===== config.mk =====
export PLATFORM = asap7
export DESIGN_NAME = zld_fsm
export DESIGN_NICKNAME = d
export VERILOG_FILES = /design/src/rtl/zld_fsm.sv
export SDC_FILE = /design/constraint.sdc
export NUM_CORES = 1
export LEC_CHECK = 0
export ABC_AREA = 1
export BUFFER_PORTS_ARGS = -buffer_cell BUFx2_ASAP7_75t_R
export CORE_UTILIZATION = 55
export CORNER = BC
export CTS_CLUSTER_SIZE = 20
export DETAILED_ROUTE_END_ITERATION = 10
export PLACE_DENSITY = 0.88
export SETUP_SLACK_MARGIN = 20.0
export SYNTH_ARGS = -nofsm -noshare
export SYNTH_HDL_FRONTEND = slang
export SYNTH_SLANG_ARGS = --single-unit

===== constraint.sdc =====
# times in ps, capacitances in fF
create_clock -name clock -period 200 [get_ports clock]
set_clock_uncertainty 20 [all_clocks]
set_input_delay 10 -clock clock [delete_from_list [all_inputs] [get_ports clock]]
set_output_delay 10 -clock clock [all_outputs]
set_load 3 [all_outputs]

===== src/rtl/zld_fsm.sv =====
// zld_fsm: zero run-length decoder expanding literal / zero-run tokens into DW-bit samples.
module zld_fsm #(
  parameter int DW = 7
) (
  input  logic          clock,
  input  logic          reset,
  input  logic          i_v,
  output logic          i_b,
  input  logic [DW:0]   i_d,
  output logic          o_v,
  input  logic          o_b,
  output logic [DW-1:0] o_d,
  output logic          stateo
);
  typedef enum logic {LIT = 1'b0, RUN = 1'b1} state_t;
  state_t        state_q;
  logic [DW-1:0] cnt_q;
  logic [DW-1:0] o_d_q;
  logic          o_v_q;
  logic          can_load;
  assign can_load = !o_v_q || !o_b;
  assign i_b      = reset || (state_q == RUN) || !can_load;
  assign o_v      = o_v_q;
  assign o_d      = o_d_q;
  assign stateo   = state_q;
  // cnt_q counts zeros still owed after the one sitting in the output register
  always_ff @(posedge clock or posedge reset) begin
    if (reset) begin
      state_q <= LIT;
      cnt_q   <= '0;
      o_v_q   <= 1'b0;
      o_d_q   <= '0;
    end else if (can_load) begin
      case (state_q)
        LIT: begin
          if (i_v) begin
            o_v_q <= 1'b1;
            o_d_q <= i_d[DW] ? '0 : i_d[DW-1:0];
            if (i_d[DW]) begin
              cnt_q   <= i_d[DW-1:0];
              state_q <= (i_d[DW-1:0] != '0) ? RUN : LIT;
            end
          end else begin
            o_v_q <= 1'b0;
          end
        end
        RUN: begin
          o_v_q <= 1'b1;
          o_d_q <= '0;
          cnt_q <= cnt_q - 1'b1;
          if (cnt_q == DW'(1)) state_q <= LIT;
        end
        default: begin
          state_q <= state_t'(1'bx);
          cnt_q   <= 'x;
          o_v_q   <= 1'bx;
          o_d_q   <= 'x;
        end
      endcase
    end
  end
endmodule


==> reports/metrics.yaml, run 1 <==
max_cap_viol_count: 0
die_w_um: 7.268
synthCells: 112
final_cell_mix: "50 x BUFx2, 16 x DFFASRHQNx1, 16 x TIEHIx1, 13 x AO21x1, 12 x INVx1"
post_drt_wl_per_cell_um: 1.695
drc: 0
p_int_uw: 443.8
comb_power_share: 0.637
finalMaxSlewViolations: 0
grt_pass1_vias: 1266
grt_pass1_wl_um: 583
portBuffers: 21
irDropWorstVdd_v: 0.01463
dieArea_um2: 52.82
gr-usage-all-layers: 0.08989
arrival_ps: 154
cts_tree: "done"
coreArea_um2: 26.87
critPathLaunch: "stateo"
critical_path_class: "flop to primary output"
power_frac_clock: 0.108
synthArstFlopShare: 1.000
io_pins: 22
status: "finished clean"
wl_um: 383
holdWs_ps: 1.590
tightestPinTransition_ps: 101.9
clk_pin_slew_ps: 24
die_y_um: 7.268
rows: 19
wl_m4_um: 40
cp-start-kind: "flop"
cts.sink_count: 16
firstDrtPassIters: 3
hold_class: "input pin to async pin"
dr.first_iter.drc_count: 23
r2r-start: "stateo"
synth_top_area_frac: 0.3973
fin_tns_setup_ps: 0
critPathTopFamily: "flip-flops"
cp.required_ps: 170
dp_hpwl_um: 221.6
syn-cell-area_um2: 15.27
path_max_fanout: 3
cpMaxStageDelayCell: "DFFASRHQNx1"
crit_path_max_incr_delay_ps: 56
synth.distinct_cells: 26
power_density_nw_per_um2: 35360
viasPerCell: 5.916
p_leak_nw: 12.37
cts-root-buf: "BUFx2"
syn_area_per_cell_um2: 0.1363
multi_input_area_um2: 7.873
ys_warn_count: 1
clock.fmax_mhz: 5428
drive_gt1_frac: 0.4734
yosys.area.top_type: "DFFASRHQNx1"
m3_wirelength_um: 211
rr_worst_depth: 6
synth-main-ff-cell: "DFFASRHQNx1"
gp_congestion: 0.4774
crit_cells: 4
seq_area_frac_synth: 0.3973
num_vias: 1337
grt_max_degree: 17
diodes: 0
area.sequential_um2: 6.065
num-fill-cells: 96
seqPwrFrac: 0.254
cts_made_buffers: 3
fin_nets: 201
ant_nets: 0
crit_path_end: "i_b"
clk_latency_ps: 34
relSlewSlack: 0.6815
cp_num_buf_inv: 3
finalSetupViolCount: 0
final_common_cell: "BUFx2"
ys_top_cells_by_area: "DFFASRHQNx1 40%, OAI21x1 8.4%, AO21x1 7.4%"
start_util: 0.5681
rsz0062_at_grt: "true"
hold_violations: 0
cts_htree_levels: 1
r2r_end: "o_d[6]"
cts_max_path_buffers: 2
p_switching_uw: 333.2
switching_share: 0.4288
overflow: 0
period_minus_slack_ps: 184.2
ys_seq_elements: 16
fin_crit_sh: 0.9212
r2r_setup_slack_ps: 18
wl_m2_um: 118
endpoint_kind: "primary output"
area_growth_pct: 43.94
path_cells: "INVx5, BUFx12f, OR3x1, BUFx3"
metal layers:
layer,vias to the layer above,track usage,part of all wire
M1,494,-,-
M2,711,0.1777,0.31
M3,110,0.2053,0.55
M4,22,0.02600,0.10
M5,0,0.02575,0.034
M6,0,0,0
M7,-,0,0
Yosys cell counts, types with 2 or more instances:
library cell / count
AND2x2: 4
AND3x1: 8
AO21x1: 13
AO21x2: 2
AOI21x1: 3
BUFx3: 2
DFFASRHQNx1: 16
INVx1: 14
NAND2x1: 8
NOR2x1: 8
NOR2x2: 7
OAI21x1: 11
OR3x1: 2
XNOR2x2: 2
metrics by stage:
stage	cell area, um2	setup WS, ps	util	power [mW]	instances
final	21.97	15.77	0.8177	0.7770	226
after detailed placement	18.34	20.80	0.6826	0.6000	186
after floorplan	15.92	22.77	-	0.5577	127
after CTS	21.40	17.56	0.7965	0.7305	222
after global routing	21.97	13.42	0.8177	0.7964	226
after global placement	18.34	21.51	0.6826	0.5936	186
layout make-up:
cell class                 instances  area share
multi-input combinational         75      0.3583
sequential                        16      0.2760
timing repair buffer              61      0.2276
tap                               38     0.05043
inverter                          16     0.03782
tie                               16     0.03185
clock buffer                       4     0.01792
state kept, by name, summed over array words and instances, names as in the netlist:
signal and flops:
cnt_q 7, stateo 1, o_d 7, o_v 1
power groups by stage:
stage                     Clock, mW  Combinational, mW  Sequential (mW)
after floorplan                   0              0.360            0.198
after global placement            0              0.392            0.202
after detailed placement          0              0.397            0.203
after CTS                    0.0829              0.451            0.196
after global routing         0.0867              0.510            0.200
final                        0.0842              0.495            0.198
cell families (layout without fill, tap and decap cells):
kind of cell           count (synthesis)  in the layout  synth area share
buffers and inverters                 21             81           0.09551
flip-flops                            16             16            0.3973
AND/OR/NAND/NOR                       41             42            0.2713
XOR/XNOR                               3              3           0.03152
other                                  1             16          0.002865
AO/OA/AOI/OAI                         30             30            0.2015
how the worst min path moves through the flow:
stage | endpoint | depth (start not counted) | slack [ps]
floorplan | o_v | 2 | -8
global placement | o_v | 3 | 8
detailed placement | o_v | 3 | 8
CTS | cnt_q[2] | 6 | 0.7
global route | cnt_q[0] | 4 | 3
finish | cnt_q[0] | 4 | 2
worst register-to-register path, stage delays in order (launching register included):
cell	delay, ps
DFFASRHQNx1	56
INVx5	15
NOR2x2	12
NOR2x2	13
BUFx6f	19
AND3x1	21
AO21x1	12
what timing repair did:
item | CTS | global route
gates resized for setup | 5 | 7
setup endpoints to repair | 3 | 10
setup buffers | 4 | 3
hold buffers | 28 | 0
pin swaps | 1 | 3
hold endpoints to repair | 32 | 0
gates cloned | 0 | 1
Power figures use the tool's default switching activity.
==> inputs of run 2 (changes only) <==
ABC_AREA = not set   (was 1)
==> reports/metrics.yaml, run 2 <==
holdWs_ps: 1.706  # +0.1155 ps
gr-usage-all-layers: 0.09315  # +0.003262
wl_um: 371  # -3.1%
synthTopCellsByCount: "16 x DFFASRHQNx1, 15 x INVx1, 11 x AND3x1, 11 x AO21x1, 8 x NAND2x1"
synth_top_area_frac: 0.4148  # +0.01743
coreArea_um2: 24.93  # -7.2%
period_minus_slack_ps: 180.4  # -3.876 ps
endpoint_kind: "primary output"
gp_congestion: 0.5034  # +5.4%
num_vias: 1350  # +0.97%
instances_no_fill: 212  # -6.2%
finalPower_uw: 634.6  # -18%
drive_gt1_frac: 0.4602  # -0.01318
portBuffers: 21  # unchanged
start_util: 0.5866  # +0.01847
synth.distinct_cells: 33  # +27%
tightestPinTransition_ps: 103.0  # +1.084 ps
viasPerCell: 6.368  # +7.6%
ys_seq_elements: 16  # unchanged
grt_pass1_wl_um: 599  # +2.7%
syn-cell-area_um2: 14.62  # -4.2%
finalSetupViolCount: 0  # unchanged
dp_cells: 180  # -3.2%
p_int_uw: 384.4  # -13%
ys_warn_count: 1  # unchanged
critPathLaunch: "o_v"
worstHoldStart: "o_b"
num-fill-cells: 116  # +21%
grt_pass1_vias: 1328  # +4.9%
synthArstFlopShare: 1.000  # unchanged
critical_path_class: "flop to primary output"
fin_nets: 189  # -6.0%
path_cells: "INVx4, AO21x2, OR2x2, BUFx6f"
dieArea_um2: 51.21  # -3.1%
overflow: 0  # unchanged
power_density_nw_per_um2: 31200  # -12%
cp_num_buf_inv: 2  # -1
cpMaxStageDelayCell: "DFFASRHQNx1"
dp_slack_ps: 14.61  # -6.193 ps
worst_slack_ps: 19.64  # +3.876 ps
fin_area_um2: 20.34  # -7.4%
status: "finished clean"
power_frac_clock: 0.133  # +0.025
cts_made_buffers: 3  # unchanged
synthCells: 107  # -4.5%
finish.utilization: 0.8158  # -0.001900
path_max_fanout: 7  # +4
place_area_um2: 17.74  # -3.3%
irDropWorstVdd_v: 0.01273  # -13%
syn_area_per_cell_um2: 0.1367  # +0.28%
dr.first_iter.drc_count: 27  # +17%
firstDrtPassIters: 2  # -1
cts_tree: "done"
critPathTopFamily: "flip-flops"
seq_area_frac_synth: 0.4148  # +0.01743
cp-start-kind: "flop"
die_w_um: 7.156  # -1.5%
rows: 18  # -1
crit_path_max_incr_delay_ps: 53  # -3 ps
switching_share: 0.3942  # -0.03460
final_cell_mix: "46 x BUFx2, 16 x DFFASRHQNx1, 16 x TIEHIx1, 15 x INVx1"
cp.required_ps: 170  # about the same
relSlewSlack: 0.6781  # -0.003389
cts-root-buf: "BUFx2"
synth-main-ff-cell: "DFFASRHQNx1"
hold_violations: 0  # unchanged
arrival_ps: 150  # -4 ps
ys_top_cells_by_area: "DFFASRHQNx1 41%, AND3x1 6.6%, AO21x1 6.6%"
dp_hpwl_um: 237.4  # +7.1%
comb_power_share: 0.567  # -0.070
rsz0062_at_grt: "true"
cts.sink_count: 16  # unchanged
area_growth_pct: 39.08
hold_class: "input pin to flop"
cts_htree_levels: 1  # unchanged
p_switching_uw: 250.2  # -25%
die_y_um: 7.156  # -1.5%
io_pins: 22  # unchanged
r2r-start: "o_v"
seqPwrFrac: 0.300  # +0.046
fin_tns_setup_ps: 0  # unchanged
clk_latency_ps: 33  # about the same
final_common_cell: "BUFx2"
cts_max_path_buffers: 2  # unchanged
finalMaxSlewViolations: 0  # unchanged
diodes: 0  # unchanged
post_drt_wl_per_cell_um: 1.750  # +3.3%
max_cap_viol_count: 0  # unchanged
drc: 0  # unchanged
ant_nets: 0  # unchanged
clk_pin_slew_ps: 23  # about the same
synth_most_common_cell: "DFFASRHQNx1"
fin_crit_sh: 0.9018  # -0.01938
clock.fmax_mhz: 5545  # +2.1%
yosys.area.top_type: "DFFASRHQNx1"
grt_max_degree: 17  # unchanged
p_leak_nw: 11.02  # -11%
-- run 2: power groups by stage --
stage	Combinational (mW)	Clock (mW)	Sequential, mW
final	0.360	0.0846	0.190
after floorplan	0.262	0	0.201
after global placement	0.306	0	0.199
after global routing	0.369	0.0882	0.192
after CTS	0.350	0.0826	0.190
after detailed placement	0.310	0	0.201
-- run 2: logic make-up after synthesis --
group | synth area share
flip-flops | 0.4148
AO/OA/AOI/OAI | 0.2183
AND/OR/NAND/NOR | 0.2652
buffers and inverters | 0.09870
other | 0.002991
-- run 2: routing by layer --
layer / GRT usage / vias up / wire, um
M1: - / 494 / -
M2: 0.1782 / 689 / 107
M3: 0.2164 / 144 / 206
M4: 0.02647 / 23 / 45
M5: 0.02790 / 0 / 12
M6: 0 / 0 / 0
M7: 0 / - / 0
-- run 2: layout make-up --
| cell class | count | area (um2) | share of cell area |
|---|---|---|---|
| repair buffers | 55 | 4.243 | 0.2086 |
| clock buffers | 4 | 0.3937 | 0.01935 |
| multi-input cells | 68 | 7.086 | 0.3484 |
| flip-flops and latches | 16 | 6.065 | 0.2982 |
| inverters | 17 | 0.8019 | 0.03943 |
| well taps | 36 | 1.050 | 0.05161 |
| tie cells | 16 | 0.6998 | 0.03441 |
-- run 2: final timing paths --
kind / slack, ps / endpoint / depth (start not counted)
max reg2reg: 21 / cnt_q[4] / 5
max: 20 / i_b / 4
min: 2 / o_d[3] / 4
min reg2reg: 28 / o_d[4] / 2
min in group asynchronous: 3 / o_v / 4
max in group asynchronous: 138 / o_d[4] / 4
-- run 2: timing repair --
item,CTS,global route
setup endpoints to repair,2,1
hold endpoints to repair,31,0
hold buffers,23,0
setup buffers,4,1
resized for setup,1,2
pin swaps,1,1
-- run 2: worst reg2reg max path: stages, from the launching register on --
cell and delay (ps):
DFFASRHQNx1 53, INVx4 12, AO21x2 21, BUFx3 16, OA33x2 29, OA211x2 26
==> inputs of run 3 (changes only) <==
BUFFER_PORTS_ARGS = not set   (was -buffer_cell BUFx2_ASAP7_75t_R)
CORE_UTILIZATION = 61   (was 55)
DONT_BUFFER_PORTS = 1   (was not set)
PLACE_DENSITY = 0.87   (was 0.88)
==> reports/metrics.yaml, run 3 (synthesis results as in run 2) <==
tightestPinTransition_ps: 52.78  # -50.22 ps
endpoint_kind: "flop"
cts.sink_count: 16  # unchanged
power_density_nw_per_um2: 31650  # +1.4%
rr_worst_depth: 4  # -1
die_y_um: 6.896  # -3.6%
die_w_um: 6.896  # -3.6%
hold_violations: 0  # unchanged
path_max_fanout: 4  # -3
relSlewSlack: 0.8351  # +0.1569
viasPerCell: 6.634  # +4.2%
rows: 17  # -1
switching_share: 0.3996  # +0.005429
cts_max_path_buffers: 2  # unchanged
dieArea_um2: 47.55  # -7.1%
ant_nets: 0  # unchanged
area_growth_pct: 36.19
cts_tree: "done"
hold_class: "input pin to async pin"
num_vias: 1360  # +0.74%
rsz0062_at_grt: "true"
cp.required_ps: 203  # +33 ps
final_cell_mix: "41 x BUFx2, 16 x DFFASRHQNx1, 16 x TIEHIx1, 15 x INVx1, 12 x BUFx3"
status: "finished clean"
p_leak_nw: 10.47  # -5.0%
grt_pass1_vias: 1223  # -7.9%
clk_latency_ps: 33  # about the same
clk_pin_slew_ps: 23  # about the same
finalMaxSlewViolations: 0  # unchanged
firstDrtPassIters: 4  # +2
gp_congestion: 0.5257  # +4.4%
clock.fmax_mhz: 5539  # -0.10%
cts_made_buffers: 3  # unchanged
gr-usage-all-layers: 0.09380  # +0.0006426
io_pins: 22  # unchanged
finalSetupViolCount: 0  # unchanged
wl_um: 383  # +3.2%
cp-start-kind: "flop"
cts-root-buf: "BUFx2"
wl_m4_um: 55  # +22%
wl_m2_um: 106  # -0.93%
p_int_uw: 378.4  # -1.6%
grt_pass1_wl_um: 566  # -5.5%
overflow: 0  # unchanged
power_frac_clock: 0.134  # about the same
post_drt_wl_per_cell_um: 1.868  # +6.8%
max_cap_viol_count: 0  # unchanged
portBuffers: 0  # -100%
coreArea_um2: 22.31  # -11%
start_util: 0.6556  # +0.06902
grt_max_degree: 17  # unchanged
fin_crit_sh: 0.9027  # +0.0009325
m3_wirelength_um: 201  # -2.4%
dr.first_iter.drc_count: 29  # +7.4%
diodes: 0  # unchanged
final_common_cell: "BUFx2"
p_switching_uw: 251.9  # +0.69%
fin_tns_setup_ps: 0  # unchanged
drc: 0  # unchanged
dp_hpwl_um: 213.8  # -9.9%
drive_gt1_frac: 0.4503  # -0.009935
arrival_ps: 183  # +33 ps
comb_power_share: 0.557  # -0.010
finalPower_uw: 630.3  # -0.68%
fin_nets: 184  # -2.6%
seqPwrFrac: 0.309  # +0.009
period_minus_slack_ps: 180.5  # +0.1865 ps
cts_htree_levels: 1  # unchanged
critical_path_class: "flop to flop"
irDropWorstVdd_v: 0.01284  # +0.80%
-- run 3: cell type report --
type	count	area, um2
Clock buffer	4	0.3937
Inverter	17	0.8019
Multi-Input combinational cell	68	7.144
Timing Repair Buffer	50	3.820
Tie cell	16	0.6998
Sequential cell	16	6.065
Tap cell	34	0.9914
Fill cell	76	2.391
-- run 3: stage by stage --
stage               instances  hold WS (ps)  setup slack (ps)  instance area (um2)  utilization
floorplan                 122        -5.418             18.70                15.28            -
global placement          156        -4.726             21.35                16.07       0.7203
detailed placement        156        -4.717             18.64                16.07       0.7203
CTS                       199        0.6998             20.03                19.35       0.8673
global route              205         1.096             17.36                19.92       0.8928
finish                    205         1.546             19.46                19.92       0.8928
-- run 3: final timing paths --
check	from	endpoint	slack, ps
worst max-delay path	cnt_q[1]	cnt_q[6]	19
max in group asynchronous	reset	o_d[1]	144
worst min-delay path	reset	stateo	2
worst min register to register	o_d[1]	o_d[1]	39
worst max register to register	cnt_q[1]	cnt_q[6]	19
min in group clock	i_d[2]	o_d[2]	2
-- run 3: per-layer routing --
metal | up-vias | global-route usage | share of wire
M5 | 0 | 0.04291 | 0.055
M4 | 22 | 0.03002 | 0.14
M1 | 484 | - | -
M3 | 148 | 0.2016 | 0.52
M2 | 706 | 0.1818 | 0.28
M6 | 0 | 0 | 0
M7 | - | 0 | 0
-- run 3: worst max-delay path, stage by stage, from the launching register on --
cell and delay (ps):
DFFASRHQNx1 53, AND4x2 33, AND3x4 22, AND3x1 18
AO221x2 23
-- run 3: repair_timing --
| item | 4_1_cts | 5_1_grt |
|---|---|---|
| pin swaps | 0 | 3 |
| setup endpoints to repair | 9 | 10 |
| hold buffers | 37 | 1 |
| resized for setup | 1 | 1 |
| endpoints found under the hold margin | 32 | 7 |
| setup buffers | 2 | 5 |
-- run 3: power groups by stage --
stage	sequential (mW)	clock, mW	combinational [mW]
2_1_floorplan	0.201	0	0.262
3_3_place_gp	0.199	0	0.279
3_5_place_dp	0.200	0	0.283
4_1_cts	0.195	0.0829	0.316
5_1_grt	0.197	0.0869	0.361
6_report	0.195	0.0842	0.351
